==> src/rtl/stage_fifo.sv <==
// stage_fifo: DEPTH-entry credit/ready link buffer.
// Registered-only outputs with optional full-rate pass-through credit.
`ifndef DATA_WIDTH
`define DATA_WIDTH 32
`endif

module stage_fifo #(
  parameter int ID        = 0,
  parameter int EDGE      = 0,
  parameter int DEPTH     = 2,
  parameter int WIDTH     = `DATA_WIDTH + 1,
  parameter int PASS_FULL = 0,
  localparam int CW       = $clog2(DEPTH + 1)
) (
  input  logic             clk,
  input  logic             rst_n,
  input  logic             ready_in,
  input  logic             valid_in,
  input  logic [WIDTH-1:0] data_in,
  output logic             credit_out,
  input  logic             credit_in,
  output logic             ready_out,
  output logic [WIDTH-1:0] data_out,
  output logic             valid_out,
  input  logic             flush,
  output logic [CW-1:0]    count
);

  localparam int PW = (DEPTH > 1) ? $clog2(DEPTH) : 1;
  localparam logic [PW-1:0] LAST  = PW'(DEPTH - 1);
  localparam logic [CW-1:0] FULLC = CW'(DEPTH);
  localparam logic          PF    = (PASS_FULL != 0);

  logic [WIDTH-1:0] mem_d [DEPTH];
  logic             mem_v [DEPTH];
  logic [PW-1:0]    rd_ptr;
  logic [PW-1:0]    wr_ptr;
  logic [CW-1:0]    cnt;
  logic             full;
  logic             empty;
  logic             push;
  logic             pop;

  function automatic logic [PW-1:0] nxt(input logic [PW-1:0] p);
    return (p == LAST) ? '0 : p + PW'(1);
  endfunction

  assign full  = (cnt == FULLC);
  assign empty = (cnt == '0);

  // PASS_FULL adds a combinational credit_in -> credit_out path
  assign credit_out = ~full | (PF & credit_in);

  assign push = ready_in & credit_out;
  assign pop  = ~empty & credit_in;

  assign ready_out = ~empty;
  assign data_out  = empty ? '0 : mem_d[rd_ptr];
  assign valid_out = empty ? 1'b0 : mem_v[rd_ptr];
  assign count     = cnt;

  always_ff @(posedge clk or negedge rst_n) begin
    if (!rst_n) begin
      cnt    <= '0;
      rd_ptr <= '0;
      wr_ptr <= '0;
      for (int i = 0; i < DEPTH; i++) begin
        mem_d[i] <= '0;
        mem_v[i] <= 1'b0;
      end
    end else if (flush) begin
      cnt    <= '0;
      rd_ptr <= '0;
      wr_ptr <= '0;
    end else begin
      // when full with PASS_FULL, wr_ptr == rd_ptr: the slot is read before it is overwritten
      if (push) begin
        mem_d[wr_ptr] <= data_in;
        mem_v[wr_ptr] <= valid_in;
        wr_ptr        <= nxt(wr_ptr);
      end
      if (pop) begin
        rd_ptr <= nxt(rd_ptr);
      end
      if (push && !pop) begin
        cnt <= cnt + CW'(1);
      end else if (pop && !push) begin
        cnt <= cnt - CW'(1);
      end
    end
  end

endmodule

==> config.mk <==
export PLATFORM = asap7
export DESIGN_NAME = stage_fifo
export DESIGN_NICKNAME = d
export VERILOG_FILES = /design/src/rtl/stage_fifo.sv
export SDC_FILE = /design/constraint.sdc
export NUM_CORES = 1
export LEC_CHECK = 0
export BUFFER_PORTS_ARGS = -buffer_cell BUFx2_ASAP7_75t_R
export CELL_PAD_IN_SITES_DETAIL_PLACEMENT = 0
export CELL_PAD_IN_SITES_GLOBAL_PLACEMENT = 1
export CORE_ASPECT_RATIO = 0.9
export CORE_MARGIN = 1.5
export CORE_UTILIZATION = 45
export CORNER = TC
export DETAILED_ROUTE_END_ITERATION = 10
export PLACE_DENSITY = 0.85
export SLEW_MARGIN = 10
export SYNTH_ARGS = -nofsm -noshare
export SYNTH_HDL_FRONTEND = slang
export SYNTH_SLANG_ARGS = --single-unit
==> constraint.sdc <==
# times in ps, capacitances in fF
create_clock -name clk -period 290 [get_ports clk]
set_clock_uncertainty 20 [all_clocks]
set_input_delay 58 -clock clk [delete_from_list [all_inputs] [get_ports clk]]
set_output_delay 58 -clock clk [all_outputs]
set_load 2 [all_outputs]
Word level (Yosys, flattened, before mapping)
Cells that the tools add are included.
Operators by class
  add/subtract/negate cells: 4
  magnitude comparators: 3
  equality and inequality tests: 1
  mux-type cells: 23
  bitwise operators: 7
  reductions and logical operators: 10
Operators by type and width (number)
  2-to-1 mux 33 bit: 5
  bitwise mux 66 bit: 1
  demux 33 bit (select 1 bit): 1
  2-to-1 mux 1 bit: 11
  2-to-1 mux 2 bit: 3
  greater-or-equal comparator 2 bit (second input constant): 2
  inverter 1 -> 2 bit: 2
  nonzero test 2 bit: 2
  logical AND 1 bit: 3
  inverter 1 bit: 3
  nonzero test 3 bit: 1
  adder 1 bit (second input constant): 2
  adder 2 x 1 -> 2 bit (second input constant): 1
  bitwise AND 1 bit: 2
  bitwise mux 2 bit: 1
  equality test 2 bit (second input constant): 1
  logical NOT 1 bit: 2
  logical NOT 2 bit: 1
  < comparator 2 x 1 -> 1 bit (second input constant): 1
  AND reduction 2 bit: 1
  subtractor 2 x 1 -> 2 bit (second input constant): 1
  demux 1 bit (select 1 bit): 1
Word-level totals
  bits in registers: 72
  input port bits: 39
  output and inout port bits: 38
  logic and storage cells: 55

Depth between registers and ports, before layout
Gate-level depths: netlist (run 1).
  depth after elaboration: 8
  depth in mapped cells: 8
  gate-level depth less buffers: 4

Worst setup path after synthesis (run 1)
No wires, ideal clock.
  path type: reg-to-output
  from: reg cnt[0] (netlist: count[0])
  to: out data_out[1]
  data arrival time: 191.7 ps
  data required time: 212.0 ps
  setup slack: 20.3 ps
  cell stages (with the launch flop): 5
  buffers on the path: 2
  cell sequence: DFFASRHQNx1 -> BUFx12f -> NAND2x1 -> BUFx2 -> OA211x2
Between the ends
  word-level cells in the longest chain between the ends: 2
RTL lines
  start: declaration: line 38  | logic [CW-1:0] cnt;
  start signal: assignment: line 86  | cnt <= cnt + CW'(1);
  start signal: assignment: line 88  | cnt <= cnt - CW'(1);
  logical NOT 2 bit: line 49  | assign empty = (cnt == '0);
  2-to-1 mux 33 bit: line 58  | assign data_out = empty ? '0 : mem_d[rd_ptr];
  end: declaration: line 23  | output logic [WIDTH-1:0] data_out,
Every way passes these cells.

Worst setup path in the final report (run 1)
  from: reg rd_ptr
  to: out data_out[1]
Between the ends
  word-level cells in the longest chain between the ends: 5
RTL lines
  start: declaration: line 36  | logic [PW-1:0] rd_ptr;
  start signal: assignment: line 83  | rd_ptr <= nxt(rd_ptr);
  inverter 1 -> 2 bit (implied by the code): line 58
  2-to-1 mux 33 bit (implied by the code) (3 in a row): line 58
  2-to-1 mux 33 bit: line 58
Every way passes these cells. The select of a mux whose other input is x is not followed.

==> metrics, run 1 <==
input/output buffers 76; total count of max-transition violations in the final report 0; r2r endpoint mem_d[18]$_DFFE_PN0P_; post-route worst hold slack 8.00 ps; crit end category output port; critical path fanouts, max 6; endpoint of the worst hold-timing path mem_d[32]$_DFFE_PN0P_; post-route clock period utilization 1.14; post-synthesis instance area 55.6 µm²; FF-to-FF path depth 6; CP peak stage delay 61 ps; slowest cell on the critical path DFFASRHQNx1; global-route wire length before repair 1950 µm; number of H-tree levels 3; starting DRC count in detailed routing 142; router iterations before antenna repair 4; TritonCTS clock tree done; gate count of the mapped netlist 405; # IOs 77; Peak Freq 3.03 GHz; worst slew margin relative to its limit 0.503; Avg Synthesized Cell Area 0.137 µm²; violated checks negative setup slack; Std-Cell Rows 38; CP top delay family buffers and inverters; required time reported for the critical path endpoint 212 ps; sequential area share after synthesis 0.491; Die Footprint 199 µm²; synth-to-layout area growth 26.8%; origin of the worst min-delay path data_in[32]; Leakage 56.3 nW; root buffer selected by CTS BUFx4; total track usage 0.0771; cells traversed along the worst timing path BUFx6f -> BUFx8 -> NAND2x1 -> OA211x2 -> BUFx3; buffers and inverters on the worst path 3; final hold viol count 0; initial standard-cell utilization of the core 0.464; Clock Latency Late Sink 61 ps; via count 4094; worst-margin pin slew 159 ps; CTS sink count 72; number of global-route vias before repair 3880; power density of the placed cells 12000 nW/µm²; Data arrival, critical path 252 ps; # DRC 0; number of synthesis warnings 1; RR Startpoint count[0]$_DFFE_PN0P_; Total Wirelength 1250 µm; fill cell total of the finished layout 691; number of violations of the max-capacitance limit 0; detailed-route vias per instance 6.49; worst vdd rail ir drop 2740 µV; setup repair after global routing missed its margin true; last weighted congestion value of the routability-driven placer 0.528; number of standard cells in the final layout excluding fillers 631; Routed WL per cell 1.97 µm; status finished, violations left; proportion of layout cells with a drive suffix above 1 0.332; type of the worst setup path reg2out; worst-case setup margin in the final layout -40.2 ps; Startpoint Class flip-flop; worst reg2reg setup slack 7 ps; total gr overflow 0; final antenna diode count 0; post-layout minimum cycle time 330 ps; Clock Tree Buf Depth 2; Antenna Nets Post-Route 0; synthesized flop and latch total 72; HPWL after detailed placement 764 µm; setup slack at placement 17.4 ps; net total in the final layout 592; CORE AREA 120 µm²; Final Setup Violations 34; worst min-delay path class in2reg; Chip Height 13.5 µm; cell total after placement 610; worst hold stages 3; number of clock buffers inserted by TritonCTS 9; largest net degree at the start of global routing 73; clock-pin slew on the worst setup and hold paths 22 ps; Die Width 14.7 µm; number of distinct standard cells referenced by the synthesized netlist 21
==> per-layer routing <==
layer	wire length (µm)	track usage
M7	0	0
M6	0	0
M5	46	0.0269
M4	136	0.0251
M3	581	0.147
M2	481	0.180
==> report_power, final <==
part	leakage [nW]	switching [mW]	internal, mW
clock network	1.53	0.0955	0.0755
logic	42.7	0.143	0.156
registers	12.1	0.0350	0.344
total	56.3	0.273	0.576
==> synth_stat cells <==
cell | count | area [µm²]
INVx8 | 1 | 0.146
AO21x2 | 20 | 2.04
NAND2x1 | 36 | 3.15
BUFx6f | 1 | 0.146
OA21x2 | 2 | 0.204
AOI21x1 | 2 | 0.233
AO21x1 | 52 | 4.55
NAND2x2 | 2 | 0.292
OR3x1 | 1 | 0.0875
XNOR2x2 | 1 | 0.160
OA211x2 | 36 | 4.20
INVx1 | 72 | 3.15
BUFx3 | 12 | 1.05
AND3x1 | 69 | 6.04
BUFx12f | 4 | 1.05
NOR3x1 | 1 | 0.160
BUFx5 | 2 | 0.233
AND2x2 | 3 | 0.262
TIEHIx1 | 1 | 0.0437
DFFASRHQNx1 | 72 | 27.3
BUFx2 | 15 | 1.09
==> flip-flops by register name, summed over array words and instances (netlist names) <==
signal  cells
mem_d      66
rd_ptr      1
count       2
mem_v       2
wr_ptr      1
==> tightest hold or removal path: cells and delay by family <==
kind | cells | cell delay, ps
buffers and inverters | 1 | 16
AO/OA/AOI/OAI | 1 | 17
AND/OR/NAND/NOR | 1 | 15
==> stage by stage <==
stage	utilization	power (mW)	TNS [ps]	instance area, µm²
6_report	0.589	0.849	-1224	70.5
5_1_grt	0.589	0.880	-1524	70.5
4_1_cts	0.575	0.838	-1191	68.8
3_5_place_dp	0.540	0.645	0	64.7
3_3_place_gp	0.540	0.642	0	64.7
2_1_floorplan	-	0.593	0	58.7
==> worst max path at each step <==
stage                    to  slack, ps                  from  depth (start not counted)
3_3_place_gp    data_out[0]         22    rd_ptr$_DFFE_PN0P_                          4
6_report        data_out[1]        -40    rd_ptr$_DFFE_PN0P_                          5
2_1_floorplan   data_out[1]         20  count[0]$_DFFE_PN0P_                          4
3_5_place_dp    data_out[0]         17    rd_ptr$_DFFE_PN0P_                          4
4_1_cts         data_out[0]        -38  count[1]$_DFFE_PN0P_                          4
5_1_grt        data_out[28]        -48    rd_ptr$_DFFE_PN0P_                          5
==> kinds of logic after synthesis <==
| logic type | share of synthesized area |
|---|---|
| AO/OA/AOI/OAI | 0.202 |
| flip-flops | 0.491 |
| AND/OR/NAND/NOR | 0.180 |
| buffers and inverters | 0.124 |
| other | 0.000787 |
| XOR/XNOR | 0.00289 |
==> area by class of cell <==
type | count | area (µm²) | share of cell area
flip-flops and latches | 72 | 27.3 | 0.387
clock inverters | 1 | 0.0729 | 0.00103
repair buffers | 100 | 11.5 | 0.163
multi-input cells | 225 | 21.7 | 0.308
well taps | 76 | 2.22 | 0.0315
clock buffers | 12 | 1.24 | 0.0176
inverters | 73 | 3.34 | 0.0474
tie cells | 72 | 3.15 | 0.0447
==> layout by cell type (no fill, tap or decap), drive strengths merged, types with 2 or more instances in the layout <==
cell	netlist	final
NAND2	38	38
OA21	2	2
BUF	34	112
AND2	3	3
INV	73	74
OA211	36	36
AO21	72	72
AOI21	2	2
TIEHI	1	72
AND3	69	69
DFFASRHQN	72	72
==> repair_timing <==
| action | 4_1_cts | 5_1_grt |
|---|---|---|
| setup buffers | 3 | 2 |
| endpoints found under the setup margin | 36 | 84 |
| cloned | 2 | 2 |
| hold endpoints to repair | 0 | 3 |
| hold buffers | 0 | 1 |
| pin swaps | 1 | 3 |
| resized for setup | 60 | 42 |
Note: power is estimated with default switching activity, not from simulation.
==> inputs of run 2 (changes only) <==
==> config.mk (replaced) <==
export PLATFORM = asap7
export DESIGN_NAME = stage_fifo
export DESIGN_NICKNAME = d
export VERILOG_FILES = /design/src/rtl/stage_fifo.sv
export SDC_FILE = /design/constraint.sdc
export NUM_CORES = 1
export LEC_CHECK = 0
export BUFFER_PORTS_ARGS = -buffer_cell BUFx2_ASAP7_75t_R
export CELL_PAD_IN_SITES_DETAIL_PLACEMENT = 2
export CELL_PAD_IN_SITES_GLOBAL_PLACEMENT = 2
export CORE_ASPECT_RATIO = 0.9
export CORE_MARGIN = 1.5
export CORE_UTILIZATION = 37
export CORNER = TC
export DETAILED_ROUTE_END_ITERATION = 10
export PLACE_DENSITY = 0.84
export SLEW_MARGIN = 10
export SYNTH_ARGS = -nofsm -noshare
export SYNTH_HDL_FRONTEND = slang
export SYNTH_SLANG_ARGS = --single-unit
==> metrics, run 2 (synthesis results as in run 1) <==
last weighted congestion value of the routability-driven placer 0.536; Clock Latency Late Sink 64 ps; total track usage 0.0767; CORE AREA 146 µm²; final antenna diode count 0; proportion of layout cells with a drive suffix above 1 0.336; CTS sink count 72; net total in the final layout 592; detailed-route vias per instance 6.67; post-layout minimum cycle time 330 ps; root buffer selected by CTS BUFx4; final hold viol count 1; critical path fanouts, max 8; total gr overflow 0; Total Wirelength 1470 µm; Die Footprint 233 µm²; highest metal layer used by the detailed router M5; global-route wire length before repair 2240 µm; Final Setup Violations 35; flip-flop count of the largest register after layout 66; worst min-delay path class in2async; total count of max-transition violations in the final report 0; number of clock buffers inserted by TritonCTS 9; Data arrival, critical path 252 ps; TritonCTS clock tree done; Clock Tree Buf Depth 2; M2 wire length 559 µm; Startpoint Class flip-flop; Die Width 15.9 µm; initial standard-cell utilization of the core 0.380; clock-pin slew on the worst setup and hold paths 23 ps; number of violations of the max-capacitance limit 0; largest net degree at the start of global routing 73; register ranked first by flip-flop count mem_d; HPWL after detailed placement 900 µm; number of global-route vias before repair 4211; setup slack at placement 13.8 ps; M3 wire len 735 µm; input/output buffers 76; worst-margin pin slew 225 ps; crit end category output port; starting DRC count in detailed routing 75; worst-case setup margin in the final layout -40.0 ps; worst slew margin relative to its limit 0.297; post-route clock period utilization 1.14; Leakage 56.9 nW; router iterations before antenna repair 4; # DRC 0; post-route worst hold slack -1.85 ps; Peak Freq 3.03 GHz; Antenna Nets Post-Route 0; Chip Height 14.6 µm; # IOs 77; setup repair after global routing missed its margin true; status finished, violations left; Routed WL per cell 2.30 µm; type of the worst setup path reg2out; highest-count cells in the layout ignoring fill and taps DFFASRHQNx1, TIEHIx1, INVx1, AND3x1, AO21x1; number of H-tree levels 3; synth-to-layout area growth 27.9%; Routed M4 length 138 µm; required time reported for the critical path endpoint 212 ps; Std-Cell Rows 42; worst vdd rail ir drop 3430 µV; violated checks negative hold slack, negative setup slack; power density of the placed cells 12400 nW/µm²; via count 4271
-- run 2: cell count changes in the layout (fill, tap and decap cells not counted) --
| cell | delta |
|---|---|
| BUFx2 | +4 |
| BUFx4f | -1 |
| BUFx16f | -1 |
| NAND2x1 | -2 |
| INVx3 | -1 |
| BUFx3 | -4 |
| NAND2x2 | +2 |
| BUFx6f | +1 |
| BUFx12f | +2 |
| BUFx8 | +1 |
-- run 2: power by group --
part	internal [mW]	total, mW	switching, mW
registers	0.344	0.381	0.0373
logic	0.156	0.305	0.149
clock network	0.0968	0.193	0.0963
total	0.597	0.879	0.283
-- run 2: final cells by class --
cell class | instances | area, µm²
Fill cell | 945 | 75.3
Inverter | 73 | 3.34
Clock buffer | 14 | 1.59
Sequential cell | 72 | 27.3
Tie cell | 72 | 3.15
Tap cell | 84 | 2.45
Timing Repair Buffer | 100 | 11.5
Multi-Input combinational cell | 225 | 21.8
-- run 2: path summary, 6_finish.rpt --
path / start / end / slack (ps) / depth (start not counted)
hold reg to reg: mem_d[28]$_DFFE_PN0P_ / mem_d[28]$_DFFE_PN0P_ / 50 / 2
setup / recovery: rd_ptr$_DFFE_PN0P_ / data_out[12] / -40 / 5
min in group clk: flush / rd_ptr$_DFFE_PN0P_ / 6 / 3
hold / removal: rst_n / mem_d[13]$_DFFE_PN0P_ / -2 / 3
max in group asynchronous: rst_n / mem_d[38]$_DFFE_PN0P_ / 173 / 3
setup reg to reg: count[0]$_DFFE_PN0P_ / mem_d[29]$_DFFE_PN0P_ / 6 / 6
-- run 2: critical path, stage by stage, from the launching register on --
cell	delay (ps)
DFFASRHQNx1	61
BUFx6f	31
BUFx6f	24
NAND2x1	8
OA211x2	37
BUFx2	23
-- run 2: repair_timing --
item / in CTS / in global routing
pin swaps: 1 / 29
gates cloned: 4 / 2
hold endpoints to repair: 0 / 8
setup buffers: 1 / 3
hold buffers: 0 / 1
endpoints found under the setup margin: 36 / 36
resized for setup: 52 / 50
-- run 2: through the flow --
stage | utilization | instance area (µm²) | total power [mW] | instances | TNS [ps]
after detailed placement | 0.442 | 64.7 | 0.651 | 616 | 0
after CTS | 0.469 | 68.6 | 0.862 | 635 | -1296
after floorplan | - | 58.7 | 0.593 | 476 | 0
after global placement | 0.442 | 64.7 | 0.644 | 616 | 0
after global routing | 0.486 | 71.1 | 0.914 | 640 | -1583
final | 0.486 | 71.1 | 0.879 | 640 | -1273
-- run 2: layer usage --
| metal | GRT usage | up-vias |
|---|---|---|
| M7 | 0 | - |
| M6 | 0 | 0 |
| M5 | 0.0179 | 0 |
| M4 | 0.0277 | 46 |
| M3 | 0.158 | 243 |
| M2 | 0.170 | 2431 |
| M1 | - | 1551 |
==> inputs of run 3 (changes only) <==
==> constraint.sdc (replaced) <==
# times in ps, capacitances in fF
create_clock -name clk -period 370 [get_ports clk]
set_clock_uncertainty 20 [all_clocks]
set_input_delay 74 -clock clk [delete_from_list [all_inputs] [get_ports clk]]
set_output_delay 74 -clock clk [all_outputs]
set_load 2 [all_outputs]
==> metrics, run 3 (synthesis results as in run 1) <==
status finished, final reports clean; largest net degree at the start of global routing 55; CORE AREA 146 µm²; FF-to-FF path depth 5; clock-pin slew on the worst setup and hold paths 23 ps; internal power 0.440 mW; Chip Height 14.6 µm; utilization after layout 0.452; total count of max-transition violations in the final report 0; CP top delay family flip-flops; slowest cell on the critical path DFFASRHQNx1; Clock Tree Buf Depth 2; RR Startpoint count[0]$_DFFE_PN0P_; net total in the final layout 582; setup repair after global routing missed its margin false; buffers and inverters on the worst path 2; worst-margin pin slew 145 ps; crit end category output port; number of global-route vias before repair 4273; root buffer selected by CTS BUFx4; final hold viol count 0; worst min-delay path class in2async; worst setup path end data_out[1]; Leakage 44.3 nW; Final Setup Violations 0; Routed WL per cell 2.14 µm; global-route wire length before repair 2140 µm; critical path fanouts, max 54; Total Wirelength 1350 µm; final antenna diode count 0; synth-to-layout area growth 19.0%; Setup Total Neg Slack 0 ps; flip-flop count of the largest register after layout 66; post-route clock period utilization 0.999; CTS sink count 72; Clock Latency Late Sink 63 ps; Std-Cell Rows 42; post-route worst hold slack 4.00 ps; r2r endpoint mem_d[3]$_DFFE_PN0P_; worst-case setup margin in the final layout 0.282 ps; # IOs 77; Startpoint Class flip-flop; number of clock buffers inserted by TritonCTS 9; last weighted congestion value of the routability-driven placer 0.535; TritonCTS clock tree done; required time reported for the critical path endpoint 276 ps; Die Footprint 233 µm²; worst reg2reg setup slack 66 ps; Switching Power 0.216 mW; type of the worst setup path reg2out; cells traversed along the worst timing path BUFx10 -> NAND2x1 -> OA211x2 -> BUFx2; Net Sw Frac 0.329; number of H-tree levels 3; clock power share 0.236; input/output buffers 76; total track usage 0.0725; number of violations of the max-capacitance limit 0; detailed-route vias per instance 6.66; Antenna Nets Post-Route 0; register ranked first by flip-flop count mem_d; setup slack at placement 53.9 ps; fin area 66.1 µm²; Area after DPL 64.2 µm²; initial standard-cell utilization of the core 0.380; number of standard cells in the final layout excluding fillers 632; Peak Freq 2.70 GHz; Die Width 15.9 µm; HPWL after detailed placement 897 µm; power density of the placed cells 9920 nW/µm²; Combinational Power Share 0.313; highest-count cells in the layout ignoring fill and taps BUFx2, INVx1, DFFASRHQNx1, TIEHIx1, AND3x1; cell total after placement 613; starting DRC count in detailed routing 87; power consumption 0.656 mW; proportion of layout cells with a drive suffix above 1 0.312; Stages on worst setup path 4; CP peak stage delay 68 ps; launch point of the critical path rd_ptr$_DFFE_PN0P_; Data arrival, critical path 276 ps; post-layout minimum cycle time 370 ps; most common library cell in the layout ignoring fill and taps BUFx2; router iterations before antenna repair 4; relative contribution of sequential cells to total power 0.452; total gr overflow 0; worst slew margin relative to its limit 0.547; via count 4211; # DRC 0; worst vdd rail ir drop 2630 µV
run 3: area by class of cell:
type                            instances  area [µm²]
Inverter                               73        3.30
Tie cell                               72        3.15
Clock inverter                          2       0.146
Timing Repair Buffer                   90        6.93
Sequential cell                        72        27.3
Fill cell                            1012        80.2
Tap cell                               84        2.45
Clock buffer                           14        1.52
Multi-Input combinational cell        225        21.4
run 3: worst min-delay path by stage:
stage,start,to,slack (ps),depth (start not counted)
2_1_floorplan,rst_n,count[0]$_DFFE_PN0P_,33,0
3_3_place_gp,mem_d[30]$_DFFE_PN0P_,mem_d[30]$_DFFE_PN0P_,49,2
3_5_place_dp,mem_d[29]$_DFFE_PN0P_,mem_d[29]$_DFFE_PN0P_,50,2
4_1_cts,rst_n,count[1]$_DFFE_PN0P_,3,2
5_1_grt,rst_n,count[1]$_DFFE_PN0P_,2,2
6_report,rst_n,count[1]$_DFFE_PN0P_,4,2
run 3: power groups by stage:
stage / registers (mW) / clock network (mW) / logic [mW]
3_3_place_gp: 0.302 / 0 / 0.200
2_1_floorplan: 0.299 / 0 / 0.166
6_report: 0.296 / 0.155 / 0.205
5_1_grt: 0.300 / 0.163 / 0.219
4_1_cts: 0.297 / 0.156 / 0.206
3_5_place_dp: 0.303 / 0 / 0.204
run 3: timing repair:
item,4_1_cts,5_1_grt
hold buffers,1,0
setup endpoints to repair,34,15
setup buffers,1,1
gates resized for setup,0,2
hold endpoints to repair,10,0
run 3: metal layers:
layer	wire, µm	part of all wire	global-route usage
M4	119	0.088	0.0208
M3	653	0.48	0.147
M5	47	0.035	0.0248
M7	0	0	0
M6	0	0	0
M2	531	0.39	0.161
